`src/rtl/serial_uart_endpoint_if.sv`:
```
// Byte-serial CPU port bundle between the datapath and the UART endpoint.
//   cpu_data_in      : byte written by the CPU
//   cpu_wren_in      : CPU write strobe (push into TX FIFO when ready)
//   cpu_rden_in      : CPU read strobe (pop RX FIFO head when valid)
//   serial_data_out  : RX FIFO head byte, 8'h00 when empty
//   serial_valid_out : RX FIFO non-empty
//   serial_ready_out : TX FIFO not full
// master = CPU/datapath side, slave = endpoint side.
interface serial_uart_endpoint_if;
    logic [7:0] cpu_data_in;
    logic       cpu_wren_in;
    logic       cpu_rden_in;
    logic [7:0] serial_data_out;
    logic       serial_valid_out;
    logic       serial_ready_out;

    modport master (
        output cpu_data_in, cpu_wren_in, cpu_rden_in,
        input  serial_data_out, serial_valid_out, serial_ready_out
    );

    modport slave (
        input  cpu_data_in, cpu_wren_in, cpu_rden_in,
        output serial_data_out, serial_valid_out, serial_ready_out
    );
endinterface

```
`src/rtl/serial_uart_endpoint.sv`:
```
// UART endpoint for the processor's byte-serial port. CPU writes go through a
// TX FIFO and leave as 8N1 frames on uart_tx_out; 8N1 frames arriving on
// uart_rx_in are collected into an RX FIFO that the CPU pops.
// Ports:
//   clock, reset       : system clock, synchronous active-high reset
//   cpu                : CPU handshake bundle (slave modport)
//   uart_rx_in         : asynchronous receive line, idle high
//   uart_tx_out        : transmit line, idle high
//   rx_overflow_out    : sticky, a received byte was dropped (RX FIFO full)
//   rx_frame_err_out   : one-cycle pulse, stop bit sampled low, byte discarded
//
// Both FSMs share one state encoding:
//   state   | meaning
//   S_IDLE  | line idle; TX: pop FIFO head when present, RX: wait for low line
//   S_START | start bit; TX: drive 0, RX: half-bit wait then confirm low
//   S_DATA  | 8 data bits LSB first, one bit per CLKS_PER_BIT cycles
//   S_STOP  | stop bit; TX: drive 1, RX: sample, push or flag a frame error
module serial_uart_endpoint #(
    parameter int CLKS_PER_BIT = 434,
    parameter int FIFO_AW      = 3
) (
    input  logic                   clock,
    input  logic                   reset,
    serial_uart_endpoint_if.slave  cpu,
    input  logic                   uart_rx_in,
    output logic                   uart_tx_out,
    output logic                   rx_overflow_out,
    output logic                   rx_frame_err_out
);
    localparam int DEPTH = 1 << FIFO_AW;
    localparam int CNT_W = $clog2(CLKS_PER_BIT);
    localparam logic [CNT_W-1:0]   BIT_LAST  = CNT_W'(CLKS_PER_BIT - 1);
    localparam logic [CNT_W-1:0]   HALF_LAST = CNT_W'(CLKS_PER_BIT / 2 - 1);
    localparam logic [FIFO_AW:0]   FULL_CNT  = (FIFO_AW + 1)'(DEPTH);

    typedef enum logic [1:0] {S_IDLE, S_START, S_DATA, S_STOP} uart_state_e;

    // ---------------- TX side ----------------
    logic [7:0]         tx_mem_q [DEPTH];
    logic [FIFO_AW-1:0] tx_wr_ptr_q, tx_wr_ptr_d, tx_rd_ptr_q, tx_rd_ptr_d;
    logic [FIFO_AW:0]   tx_cnt_q, tx_cnt_d;
    uart_state_e        tx_state_q, tx_state_d;
    logic [CNT_W-1:0]   tx_baud_q, tx_baud_d;
    logic [2:0]         tx_idx_q, tx_idx_d;
    logic [7:0]         tx_shift_q, tx_shift_d;
    logic               tx_push, tx_pop;

    // Acceptance looks only at the registered count, so a same-cycle pop
    // never lets a write into a full FIFO.
    assign tx_push              = cpu.cpu_wren_in && (tx_cnt_q != FULL_CNT);
    assign cpu.serial_ready_out = (tx_cnt_q != FULL_CNT);

    always_comb begin
        tx_state_d = tx_state_q;
        tx_baud_d  = tx_baud_q;
        tx_idx_d   = tx_idx_q;
        tx_shift_d = tx_shift_q;
        tx_pop     = 1'b0;
        case (tx_state_q)
            S_IDLE: begin
                if (tx_cnt_q != '0) begin
                    tx_pop     = 1'b1;
                    tx_shift_d = tx_mem_q[tx_rd_ptr_q];
                    tx_baud_d  = '0;
                    tx_state_d = S_START;
                end
            end
            S_START: begin
                if (tx_baud_q == BIT_LAST) begin
                    tx_baud_d  = '0;
                    tx_idx_d   = '0;
                    tx_state_d = S_DATA;
                end else begin
                    tx_baud_d = tx_baud_q + 1'b1;
                end
            end
            S_DATA: begin
                if (tx_baud_q == BIT_LAST) begin
                    tx_baud_d  = '0;
                    tx_shift_d = {1'b0, tx_shift_q[7:1]};
                    tx_idx_d   = tx_idx_q + 3'd1;
                    if (tx_idx_q == 3'd7) tx_state_d = S_STOP;
                end else begin
                    tx_baud_d = tx_baud_q + 1'b1;
                end
            end
            default: begin
                if (tx_baud_q == BIT_LAST) begin
                    tx_baud_d  = '0;
                    tx_state_d = S_IDLE;
                end else begin
                    tx_baud_d = tx_baud_q + 1'b1;
                end
            end
        endcase
    end

    always_comb begin
        tx_wr_ptr_d = tx_wr_ptr_q;
        tx_rd_ptr_d = tx_rd_ptr_q;
        tx_cnt_d    = tx_cnt_q;
        if (tx_push) tx_wr_ptr_d = tx_wr_ptr_q + 1'b1;
        if (tx_pop)  tx_rd_ptr_d = tx_rd_ptr_q + 1'b1;
        case ({tx_push, tx_pop})
            2'b10:   tx_cnt_d = tx_cnt_q + 1'b1;
            2'b01:   tx_cnt_d = tx_cnt_q - 1'b1;
            default: tx_cnt_d = tx_cnt_q;
        endcase
    end

    assign uart_tx_out = (tx_state_q == S_START) ? 1'b0 :
                         (tx_state_q == S_DATA)  ? tx_shift_q[0] : 1'b1;

    // ---------------- RX side ----------------
    logic               rx_meta_q, rx_sync_q;
    logic [7:0]         rx_mem_q [DEPTH];
    logic [FIFO_AW-1:0] rx_wr_ptr_q, rx_wr_ptr_d, rx_rd_ptr_q, rx_rd_ptr_d;
    logic [FIFO_AW:0]   rx_cnt_q, rx_cnt_d;
    uart_state_e        rx_state_q, rx_state_d;
    logic [CNT_W-1:0]   rx_baud_q, rx_baud_d;
    logic [2:0]         rx_idx_q, rx_idx_d;
    logic [7:0]         rx_shift_q, rx_shift_d;
    logic               rx_ovf_q, rx_ovf_d, rx_err_q, rx_err_d;
    logic               rx_push, rx_pop, rx_accept;

    always_comb begin
        rx_state_d = rx_state_q;
        rx_baud_d  = rx_baud_q;
        rx_idx_d   = rx_idx_q;
        rx_shift_d = rx_shift_q;
        rx_push    = 1'b0;
        rx_err_d   = 1'b0;
        case (rx_state_q)
            S_IDLE: begin
                if (!rx_sync_q) begin
                    rx_baud_d  = '0;
                    rx_state_d = S_START;
                end
            end
            S_START: begin
                // Resample mid start bit; a high line here was a glitch.
                if (rx_baud_q == HALF_LAST) begin
                    rx_baud_d  = '0;
                    rx_idx_d   = '0;
                    rx_state_d = rx_sync_q ? S_IDLE : S_DATA;
                end else begin
                    rx_baud_d = rx_baud_q + 1'b1;
                end
            end
            S_DATA: begin
                if (rx_baud_q == BIT_LAST) begin
                    rx_baud_d  = '0;
                    rx_shift_d = {rx_sync_q, rx_shift_q[7:1]};
                    rx_idx_d   = rx_idx_q + 3'd1;
                    if (rx_idx_q == 3'd7) rx_state_d = S_STOP;
                end else begin
                    rx_baud_d = rx_baud_q + 1'b1;
                end
            end
            default: begin
                if (rx_baud_q == BIT_LAST) begin
                    rx_baud_d  = '0;
                    rx_state_d = S_IDLE;
                    rx_push    = rx_sync_q;
                    rx_err_d   = !rx_sync_q;
                end else begin
                    rx_baud_d = rx_baud_q + 1'b1;
                end
            end
        endcase
    end

    assign rx_pop    = cpu.cpu_rden_in && (rx_cnt_q != '0);
    // A full FIFO still takes the byte when the CPU frees a slot this cycle.
    assign rx_accept = rx_push && ((rx_cnt_q != FULL_CNT) || rx_pop);

    always_comb begin
        rx_wr_ptr_d = rx_wr_ptr_q;
        rx_rd_ptr_d = rx_rd_ptr_q;
        rx_cnt_d    = rx_cnt_q;
        rx_ovf_d    = rx_ovf_q | (rx_push && !rx_accept);
        if (rx_accept) rx_wr_ptr_d = rx_wr_ptr_q + 1'b1;
        if (rx_pop)    rx_rd_ptr_d = rx_rd_ptr_q + 1'b1;
        case ({rx_accept, rx_pop})
            2'b10:   rx_cnt_d = rx_cnt_q + 1'b1;
            2'b01:   rx_cnt_d = rx_cnt_q - 1'b1;
            default: rx_cnt_d = rx_cnt_q;
        endcase
    end

    assign cpu.serial_valid_out = (rx_cnt_q != '0);
    assign cpu.serial_data_out  = (rx_cnt_q != '0) ? rx_mem_q[rx_rd_ptr_q] : 8'h00;
    assign rx_overflow_out      = rx_ovf_q;
    assign rx_frame_err_out     = rx_err_q;

    // ---------------- registers ----------------
    always_ff @(posedge clock) begin
        if (tx_push)   tx_mem_q[tx_wr_ptr_q] <= cpu.cpu_data_in;
        if (rx_accept) rx_mem_q[rx_wr_ptr_q] <= rx_shift_q;
    end

    always_ff @(posedge clock) begin
        if (reset) begin
            tx_wr_ptr_q <= '0;
            tx_rd_ptr_q <= '0;
            tx_cnt_q    <= '0;
            tx_state_q  <= S_IDLE;
            tx_baud_q   <= '0;
            tx_idx_q    <= '0;
            tx_shift_q  <= '0;
            rx_meta_q   <= 1'b1;
            rx_sync_q   <= 1'b1;
            rx_wr_ptr_q <= '0;
            rx_rd_ptr_q <= '0;
            rx_cnt_q    <= '0;
            rx_state_q  <= S_IDLE;
            rx_baud_q   <= '0;
            rx_idx_q    <= '0;
            rx_shift_q  <= '0;
            rx_ovf_q    <= 1'b0;
            rx_err_q    <= 1'b0;
        end else begin
            tx_wr_ptr_q <= tx_wr_ptr_d;
            tx_rd_ptr_q <= tx_rd_ptr_d;
            tx_cnt_q    <= tx_cnt_d;
            tx_state_q  <= tx_state_d;
            tx_baud_q   <= tx_baud_d;
            tx_idx_q    <= tx_idx_d;
            tx_shift_q  <= tx_shift_d;
            rx_meta_q   <= uart_rx_in;
            rx_sync_q   <= rx_meta_q;
            rx_wr_ptr_q <= rx_wr_ptr_d;
            rx_rd_ptr_q <= rx_rd_ptr_d;
            rx_cnt_q    <= rx_cnt_d;
            rx_state_q  <= rx_state_d;
            rx_baud_q   <= rx_baud_d;
            rx_idx_q    <= rx_idx_d;
            rx_shift_q  <= rx_shift_d;
            rx_ovf_q    <= rx_ovf_d;
            rx_err_q    <= rx_err_d;
        end
    end
endmodule

```
`src/flat_wrapper.sv`:
```
// flat-port wrapper written by rule: the top's interface ports become plain ports
module serial_uart_endpoint_flat 
#(
    parameter int CLKS_PER_BIT = 434,
    parameter int FIFO_AW      = 3
)
  (clock, reset, uart_rx_in, uart_tx_out, rx_overflow_out, rx_frame_err_out, cpu_cpu_data_in, cpu_cpu_wren_in, cpu_cpu_rden_in, cpu_serial_data_out, cpu_serial_valid_out, cpu_serial_ready_out);
  serial_uart_endpoint_if cpu_i ();
  input  logic clock;
  input  logic reset;
  input  logic uart_rx_in;
  output logic uart_tx_out;
  output logic rx_overflow_out;
  output logic rx_frame_err_out;
  input wire logic [$bits(cpu_i.cpu_data_in)-1:0] cpu_cpu_data_in;
  input wire logic [$bits(cpu_i.cpu_wren_in)-1:0] cpu_cpu_wren_in;
  input wire logic [$bits(cpu_i.cpu_rden_in)-1:0] cpu_cpu_rden_in;
  output wire logic [$bits(cpu_i.serial_data_out)-1:0] cpu_serial_data_out;
  output wire logic [$bits(cpu_i.serial_valid_out)-1:0] cpu_serial_valid_out;
  output wire logic [$bits(cpu_i.serial_ready_out)-1:0] cpu_serial_ready_out;
  assign cpu_i.cpu_data_in = cpu_cpu_data_in;
  assign cpu_i.cpu_wren_in = cpu_cpu_wren_in;
  assign cpu_i.cpu_rden_in = cpu_cpu_rden_in;
  assign cpu_serial_data_out = cpu_i.serial_data_out;
  assign cpu_serial_valid_out = cpu_i.serial_valid_out;
  assign cpu_serial_ready_out = cpu_i.serial_ready_out;
  serial_uart_endpoint #(.CLKS_PER_BIT(CLKS_PER_BIT), .FIFO_AW(FIFO_AW)) u_core (.clock(clock), .reset(reset), .cpu(cpu_i), .uart_rx_in(uart_rx_in), .uart_tx_out(uart_tx_out), .rx_overflow_out(rx_overflow_out), .rx_frame_err_out(rx_frame_err_out));
endmodule
```
`config.mk`:
```
export PLATFORM = ihp-sg13g2
export DESIGN_NAME = serial_uart_endpoint_flat
export DESIGN_NICKNAME = d
export VERILOG_FILES = /design/src/rtl/serial_uart_endpoint_if.sv /design/src/rtl/serial_uart_endpoint.sv /design/src/flat_wrapper.sv
export SDC_FILE = /design/constraint.sdc
export NUM_CORES = 1
export LEC_CHECK = 0
export ABC_AREA = 1
export CORE_AREA = 20 20 198 201
export CTS_BUF_LIST = sg13g2_buf_4 sg13g2_buf_8 sg13g2_buf_16
export CTS_CLUSTER_DIAMETER = 200
export DETAILED_ROUTE_END_ITERATION = 16
export DIE_AREA = 0 0 218 221
export DONT_BUFFER_PORTS = 1
export PLACE_DENSITY = 0.8
export SLEW_MARGIN = 20
export SYNTH_ARGS = -nofsm -noshare
export SYNTH_HDL_FRONTEND = slang
export SYNTH_SLANG_ARGS = --single-unit
```
`constraint.sdc`:
```
create_clock -name clock -period 1.2 [get_ports clock]
set_input_delay 0.06 -clock clock [delete_from_list [all_inputs] [get_ports clock]]
set_output_delay 0.06 -clock clock [all_outputs]
set_load 0.005 [all_outputs]
```
==> results of run 1 <==
==> area by class of cell <==
class / count / area, um^2 / share of cell area
tie cells: 202 / 1470 / 0.0645
clock buffers: 34 / 1430 / 0.0631
repair buffers: 199 / 2350 / 0.104
multi-input cells: 727 / 6830 / 0.300
flip-flops and latches: 202 / 9920 / 0.436
inverters: 122 / 728 / 0.0320
==> stage by stage <==
stage / total power, W / cell area [um^2] / cells
global placement: 0.0143 / 19700 / 1389
finish: 0.0211 / 22700 / 1486
global route: 0.0219 / 22700 / 1486
floorplan: 0.0133 / 19000 / 1308
CTS: 0.0204 / 21600 / 1439
detailed placement: 0.0144 / 19700 / 1389
==> worst min-delay path: cells and delay by family <==
family | cells | cell delay [ps]
buf+inv | 2 | 110
simple gates | 3 | 170
==> what timing repair did <==
action / in CTS / in global routing
hold buffers: 13 / 0
endpoints found under the setup margin: 101 / 173
pin swaps: 5 / 42
endpoints found under the hold margin: 99 / 0
setup buffers: 3 / 44
resized for setup: 51 / 139
==> worst paths after layout <==
path	start	to	slack, ps	cells past startpoint
setup / recovery	u_core.rx_state_q[1]	u_core.rx_mem_q[7][0]	-110	10
hold / removal	cpu_cpu_rden_in	flip-flop	80	5
setup reg to reg	u_core.rx_state_q[1]	u_core.rx_mem_q[7][0]	-110	10
hold reg to reg	u_core.rx_meta_q	u_core.rx_sync_q	260	1
==> power by group through the flow <==
stage | logic (W) | registers (W) | clock network [W]
5_1_grt | 0.00493 | 0.0110 | 0.00598
4_1_cts | 0.00378 | 0.0109 | 0.00576
2_1_floorplan | 0.00237 | 0.0109 | 0
6_report | 0.00444 | 0.0109 | 0.00572
3_5_place_dp | 0.00346 | 0.0110 | 0
3_3_place_gp | 0.00335 | 0.0109 | 0
==> placed cells by master (no fill, tap or decap), types with 18 or more instances in the layout <==
master / count
buf_16: 34
nor2_1: 68
nand2_2: 51
a21oi_2: 20
tiehi: 202
buf_2: 32
buf_8: 36
dfrbpq_1: 188
nand3_1: 18
a21oi_1: 100
nand2_1: 114
buf_1: 113
o21ai_1: 229
nor2_2: 19
inv_1: 103
==> state kept, by name (all words and copies together) (netlist names), 4 cells and up, named ones only <==
| register | count |
|---|---|
| u_core.rx_cnt_q | 4 |
| u_core.tx_mem_q | 64 |
| u_core.tx_shift_q | 8 |
| u_core.tx_baud_q | 9 |
| u_core.rx_shift_q | 8 |
| u_core.tx_cnt_q | 4 |
| u_core.rx_baud_q | 9 |
| u_core.rx_mem_q | 64 |
==> cells by family (layout without fill, tap and decap cells) <==
logic type      count (synthesis)  in the layout  share of synthesized area
compound gates                371            371                      0.197
xor+xnor                        5              5                    0.00415
buf+inv                       177            355                     0.0644
flops                         202            202                      0.566
mux                             8              8                    0.00830
other cells                     1            202                   0.000415
simple gates                  343            343                      0.160
==> per-layer routing <==
layer | part of all wire | wire, um | up-vias
Metal1 | - | - | 4412
Metal2 | 0.58 | 19600 | 3874
Metal3 | 0.36 | 12300 | 320
Metal4 | 0.060 | 2030 | 2
Metal5 | 0.00015 | 5 | -
==> results.ini, run 1 <==
[sta]
finalSetupViolations=79
finalCritPeriodShare=1.09
finalWorstSetupSlack_ps=-110
worst_pin_slew_ps=252
max_slew_margin=0.900
drv_fanout=0
hold_ws_ps=83.8
hold_viol_final=0
setup_tns_ps=-3530
min_period_ps=1310
grt_setup_unrepaired=yes
max_freq_mhz=763
fin_skew_ps=13.6
maxSlewViolCount=0

[finish]
antenna_cells=0
fillCellCount=1313
utilization=0.720
drive_gt1_frac=0.169
nNetsFinal=1498
area.growth.synth_to_final_pct=30.0

[clocking]
clk_latency_ps=300
cts_max_level=2
cts_max_path_buffers=3
cts_sinks=202
numCtsBuffers=31
cts_tree=built
clk_pin_slew_ps=30
cts_root_buffer=buf_8

[place]
dp_slack_ps=-71.2
port_buffers=0
hpwl_um=22600
finalWeightedCongestion=0.472

[worst_setup_path]
crit_path_start_kind=flip-flop
cp_top_family=simple AND/OR/NAND/NOR gates
crit_path_end_kind=flip-flop
crit_chain=nand2_2, nor2b_2, nand4_1, nor2_2, buf_8, nand2_2, nor2b_2, nand2_2, buf_8, o21ai_1
crit_top_cell=nand2_2
critPathSlowestCell=dfrbpq_2
critPathMaxFanout=8
cp_data_required_time_ps=1360
cp_num_buf_inv=2
max_stage_delay_ps=190
cp_data_arrival_time_ps=1470
crit_type=reg -> reg

[run]
timing.max_cap.violations=0

[grt]
grt_first_pass_wirelength_um=50400
antenna_found_initial=0
grt_util_all_layers=0.0861
gr-usage-metal4=0.00260
grt_pass1_vias=8103
gr-usage-metal3=0.117
overflow=0
grt_start_max_net_pins=32
busiest_layer=Metal2
grt_use_metal2=0.240

[floorplan]
io_pins=26
die_w_um=218
core_mm2=0.0316
rows=47
die_height_um=221
initial_utilization=0.554
taps=0
dieArea_mm2=0.0482

[synth]
ys.flop_type=dfrbpq_1
synth_area_leaders=dfrbpq_1 57%, o21ai_1 12%, nand2_1 6.2%
synth_top_cell_by_area=dfrbpq_1
synth_commonest_cells=229 x o21ai_1, 202 x dfrbpq_1, 150 x nand2_1
ys_ff_latch=202
synth_area_mm2=0.0175
synthCells=1107
synth_seq_area_share=0.566
synth.top_cell.area_share=0.566
syn_avg_cell_area_um2=15.8
synth_most_common_cell=o21ai_1
ys_types=33
yosys_warnings=1

[outcome]
violations=negative setup slack
status=finished, violations left

[pwr]
pwr-share-seq=0.518
p_switching_w=0.00498
pwr-share-comb=0.211
power_leakage_nw=722
power_density_mw_per_mm2=929
clkPwrFrac=0.271
peakVddDrop_uv=13300
internal_power_w=0.0161
switching_share=0.236

[route]
wl_um=33900
via_count=8608
drc=0
ant_nets=0
routedWlPerCell_um=22.8
firstDrtPassIters=4
via_per_inst=5.79
drt_iter0_markers=492

[min_path]
hold_path_class=in -> reg

Power figures use the tool's default switching activity.
==> run 2, diff against run 1 <==
Settings changed: ABC_AREA 1 to not set, CORE_AREA 20 20 198 201 to 20 20 200 203, DIE_AREA 0 0 218 221 to 0 0 220 223.
==> run 2 against run 1 <==
- wire length down 20%
- global-route usage down 1.3 points
- synthesized cell count down 23%
- the run ends with max-fanout violations, negative setup slack unresolved
- design area down 3.6%
- cell count down 23%
- critical path type unchanged
- non-clock buffer count down 61
==> results.ini, run 2 <==
[sta]
maxSlewViolCount=0
fin_skew_ps=6.53
finalSetupViolations=53
max_freq_mhz=778
setup_tns_ps=-2160
worst_pin_slew_ps=330
hold_viol_final=0
grt_setup_unrepaired=yes
drv_fanout=1
max_slew_margin=0.868
finalCritPeriodShare=1.07
hold_ws_ps=44.5
finalWorstSetupSlack_ps=-85.3
min_period_ps=1290

[finish]
reg_top3=u_core.rx_mem_q x64, u_core.tx_mem_q x64
nNetsFinal=1159
final_common_cell=tiehi
fillCellCount=1357
final_cell_mix=202 x tiehi, 199 x dfrbpq_1, 147 x mux2_1
seq_area_mm2=0.00990
drive_gt1_frac=0.106
antenna_cells=0
area.growth.synth_to_final_pct=22.6
multiInputGateArea_mm2=0.00737

[outcome]
status=finished, violations left
violations=max-fanout violations, negative setup slack

[place]
finalWeightedCongestion=0.473
hpwl_um=18700
port_buffers=0

[route]
drt_iter0_markers=323
wl_metal2_um=15300
ant_nets=0
wl_metal4_um=426
firstDrtPassIters=4
drc=0
via_count=6461
routedWlPerCell_um=23.5
wl_metal3_um=11200
via_per_inst=5.63
wl_um=26900

[floorplan]
rows=47
die_w_um=220
die_height_um=223
core_mm2=0.0319
dieArea_mm2=0.0491
initial_utilization=0.561
io_pins=26
taps=0

[grt]
overflow=0
grt_pass1_vias=6806
antenna_found_initial=0
grt_util_all_layers=0.0728
grt_start_max_net_pins=64
grt_first_pass_wirelength_um=42900

[synth]
synth_top_cell_by_area=dfrbpq_1
ys_types=35
ys.flop_type=dfrbpq_1
synth.top_cell.area_share=0.553
yosys_warnings=1
synth_area_mm2=0.0179
synth_seq_area_share=0.553
synth_commonest_cells=202 x dfrbpq_1, 147 x mux2_1, 61 x nand2_1
synthCells=856
ys_ff_latch=202
synth_most_common_cell=dfrbpq_1
synth_area_leaders=dfrbpq_1 55%, mux2_1 15%, mux4_1 5.3%
syn_avg_cell_area_um2=20.9

[clocking]
cts_max_level=2
cts_root_buffer=buf_8
clk_latency_ps=300
cts_sinks=202
cts_max_path_buffers=3
numCtsBuffers=31
clk_pin_slew_ps=30
cts_tree=built

[worst_setup_path]
crit_path_end_kind=flip-flop
max_stage_delay_ps=190
crit_top_cell=buf_2
cp_num_buf_inv=3
critPathMaxFanout=8
critPathSlowestCell=dfrbpq_1
cp_data_arrival_time_ps=1460
crit_type=reg -> reg
crit_path_start_kind=flip-flop
cp_data_required_time_ps=1380
crit_chain=nand3b_1, buf_2, or3_1, nor4_2, buf_2, nand3_1, buf_8, mux2_1
cp_top_family=simple AND/OR/NAND/NOR gates

[run]
timing.max_cap.violations=0

[pwr]
power_leakage_nw=784
peakVddDrop_uv=25600
power_density_mw_per_mm2=811

[min_path]
hold_path_class=in -> reg

==> run 2: stage by stage <==
stage	area (um^2)	worst slack (ps)	std cells	util	total power [W]
floorplan	19400	-31.9	1057	-	0.0116
global placement	19700	-27.8	1078	0.618	0.0119
detailed placement	19700	-85.8	1078	0.618	0.0120
CTS	21600	-78.2	1138	0.678	0.0178
global route	21900	-167	1147	0.687	0.0183
finish	21900	-85.3	1147	0.687	0.0178
==> run 2: cells by family (layout without fill, tap and decap cells) <==
| logic type | Yosys count | count (layout) | synth area share |
|---|---|---|---|
| flops | 202 | 202 | 0.553 |
| mux | 172 | 172 | 0.202 |
| buf+inv | 102 | 192 | 0.0452 |
| simple gates | 264 | 264 | 0.130 |
| compound gates | 91 | 91 | 0.0492 |
| xor+xnor | 24 | 24 | 0.0195 |
| other cells | 1 | 202 | 0.000406 |
==> run 2: worst paths after layout <==
check | slack (ps) | depth (start not counted) | to | start
worst max register to register | -90 | 8 | u_core.rx_mem_q[1][7] | u_core.rx_baud_q[8]
worst min-delay path | 40 | 3 | u_core.tx_wr_ptr_q[0] | cpu_cpu_wren_in
worst min register to register | 300 | 2 | u_core.tx_shift_q[6] | u_core.tx_shift_q[6]
worst max-delay path | -90 | 8 | u_core.rx_mem_q[1][7] | u_core.rx_baud_q[8]
==> run 2: timing repair <==
item	CTS	global route
gates resized for setup	18	36
hold buffers	19	3
endpoints found under the hold margin	131	59
cloned	0	0
setup endpoints to repair	87	163
pin swaps	7	19
setup buffers	7	7
==> run 2: worst reg2reg max path: stages, from the launching register on <==
cell      delay [ps]
dfrbpq_1         190
nand3b_1         110
buf_2            100
or3_1            150
nor4_2           100
buf_2            130
nand3_1          120
buf_8            130
mux2_1           140
==> run 2: cell type report <==
cell class,instances,share of cell area
Clock buffer,34,0.0654
Inverter,20,0.00497
Multi-Input combinational cell,551,0.336
Sequential cell,202,0.452
Tie cell,202,0.0669
Timing Repair Buffer,138,0.0749
==> run 2: power breakdown <==
part           total, W  internal [W]  switching [W]
registers        0.0102       0.00993       0.000235
logic           0.00190      0.000990       0.000911
clock network   0.00571       0.00379        0.00192
==> run 2: routing by layer <==
| layer | GRT usage | share of wire |
|---|---|---|
| Metal5 | 0 | 0.00041 |
| Metal4 | 0 | 0.016 |
| Metal3 | 0.109 | 0.42 |
| Metal2 | 0.192 | 0.57 |
==> run 3, diff against run 2 <==
Settings changed: SKIP_CTS_REPAIR_TIMING set to 1.
==> run 3 against run 2 <==
- the run still ends with max-fanout violations, negative setup slack unresolved
- highest routed layer unchanged
- sequential power hardly changed
- largest power group unchanged
- die area stayed put
- hold slack got worse by 43 ps
==> results.ini, run 3 (same netlist as run 2, synthesis figures left out) <==
[outcome]
status=finished, violations left
violations=max-fanout violations, negative setup slack

[place]
post_dp_cell_area_mm2=0.0197
finalWeightedCongestion=0.473
placed_cells=1078
hpwl_um=18700
port_buffers=0

[route]
via_per_inst=5.66
routedWlPerCell_um=23.5
drc=0
ant_nets=0
firstDrtPassIters=4
via_count=6427
wl_um=26700
drt_iter0_markers=347

[min_path]
hold_path_class=in -> reg
hold_depth=3
holdPathEnd=u_core.tx_cnt_q[3]
min_from=cpu_cpu_wren_in

[clocking]
clk_latency_ps=300
numCtsBuffers=31
cts_max_path_buffers=3
clk_pin_slew_ps=30
cts_max_level=2
cts_sinks=202
cts_root_buffer=buf_8
cts_tree=built

[grt]
gr-usage-metal4=0.000184
overflow=0
grt_start_max_net_pins=64
grt_first_pass_wirelength_um=42100
grt_util_all_layers=0.0715
grt_use_metal2=0.187
gr-usage-metal3=0.109
busiest_layer=Metal2
antenna_found_initial=0
grt_pass1_vias=6694

[sta]
max_slew_margin=0.872
hold_viol_final=0
fin_skew_ps=5.89
hold_ws_ps=1.35
drv_fanout=1
finalSetupViolations=59
maxSlewViolCount=0
grt_setup_unrepaired=yes
finalCritPeriodShare=1.11
min_period_ps=1340
max_freq_mhz=747
finalWorstSetupSlack_ps=-138
worst_pin_slew_ps=320

[finish]
reg_top3=u_core.rx_mem_q x64, u_core.tx_mem_q x64
stdcell_area_mm2=0.0217
final_cell_mix=202 x tiehi, 198 x dfrbpq_1, 147 x mux2_1
instances_no_fill=1135
final_common_cell=tiehi
nNetsFinal=1147
drive_gt1_frac=0.0925
area.growth.synth_to_final_pct=21.2
antenna_cells=0

[worst_setup_path]
rrSetupSlack_ps=-140
cp_data_arrival_time_ps=1510
crit_chain=nand3b_1, buf_2, or3_1, nor4_2, nand3_1, buf_8, mux2_1
crit_path_end_kind=flip-flop
crit_path_start_kind=flip-flop
max_stage_delay_ps=230
critPathMaxFanout=8
critPathSlowestCell=nor4_2
r2r_cells=7
worstReg2RegStart=u_core.rx_baud_q[6]
crit_type=reg -> reg
r2r_end=u_core.rx_mem_q[1][7]
cp_data_required_time_ps=1380
cp-startpoint=u_core.rx_baud_q[6]

[pwr]
power_leakage_nw=792
power_density_mw_per_mm2=819
peakVddDrop_uv=25700

[floorplan]
die_height_um=223
taps=0
die_w_um=220
dieArea_mm2=0.0491
initial_utilization=0.561
core_mm2=0.0319
rows=47
io_pins=26

[run]
timing.max_cap.violations=0

[run 3: cell count changes in the layout (fill, tap and decap cells not counted), sizes merged]
| cell | delta |
|---|---|
| buf | -3 |
| dlygate4sd3 | -9 |
[run 3: layer usage]
metal   wire, um  up-vias
Metal5        11        -
Metal4       430        4
Metal3     11100      104
Metal2     15100     2798
Metal1         -     3521
[run 3: area by class of cell]
type                            instances  area, um^2
Clock buffer                           34        1430
Fill cell                            1390       10200
Inverter                               20         109
Multi-Input combinational cell        551        7300
Timing Repair Buffer                  126        1450
Tie cell                              202        1470
Sequential cell                       202        9900
[run 3: worst max path at each step]
stage | to | depth (start not counted)
floorplan | u_core.rx_mem_q[4][1] | 7
global placement | u_core.rx_mem_q[6][5] | 7
detailed placement | u_core.rx_mem_q[6][4] | 7
CTS | cpu_serial_data_out[5] | 4
global route | u_core.rx_mem_q[1][6] | 7
finish | u_core.rx_mem_q[1][7] | 7
[run 3: through the flow]
stage           util  total power (W)  setup WS (ps)  TNS, ps
2_1_floorplan      -           0.0116          -31.9    -1400
3_3_place_gp   0.618           0.0119          -27.8     -734
3_5_place_dp   0.618           0.0120          -85.8    -2570
4_1_cts        0.663           0.0177           -146    -6560
5_1_grt        0.679           0.0183           -205    -9870
6_report       0.679           0.0177           -138    -4450
[run 3: where the power goes]
group	internal, W	total (W)	switching, W
registers	0.00993	0.0102	0.000233
clock network	0.00379	0.00571	0.00191
logic	0.000963	0.00187	0.000910
[run 3: critical path, delay by kind of cell (launching register included)]
family,cells,cell delay [ps]
mux,1,140
simple gates,4,670
flops,1,180
buf+inv,2,230
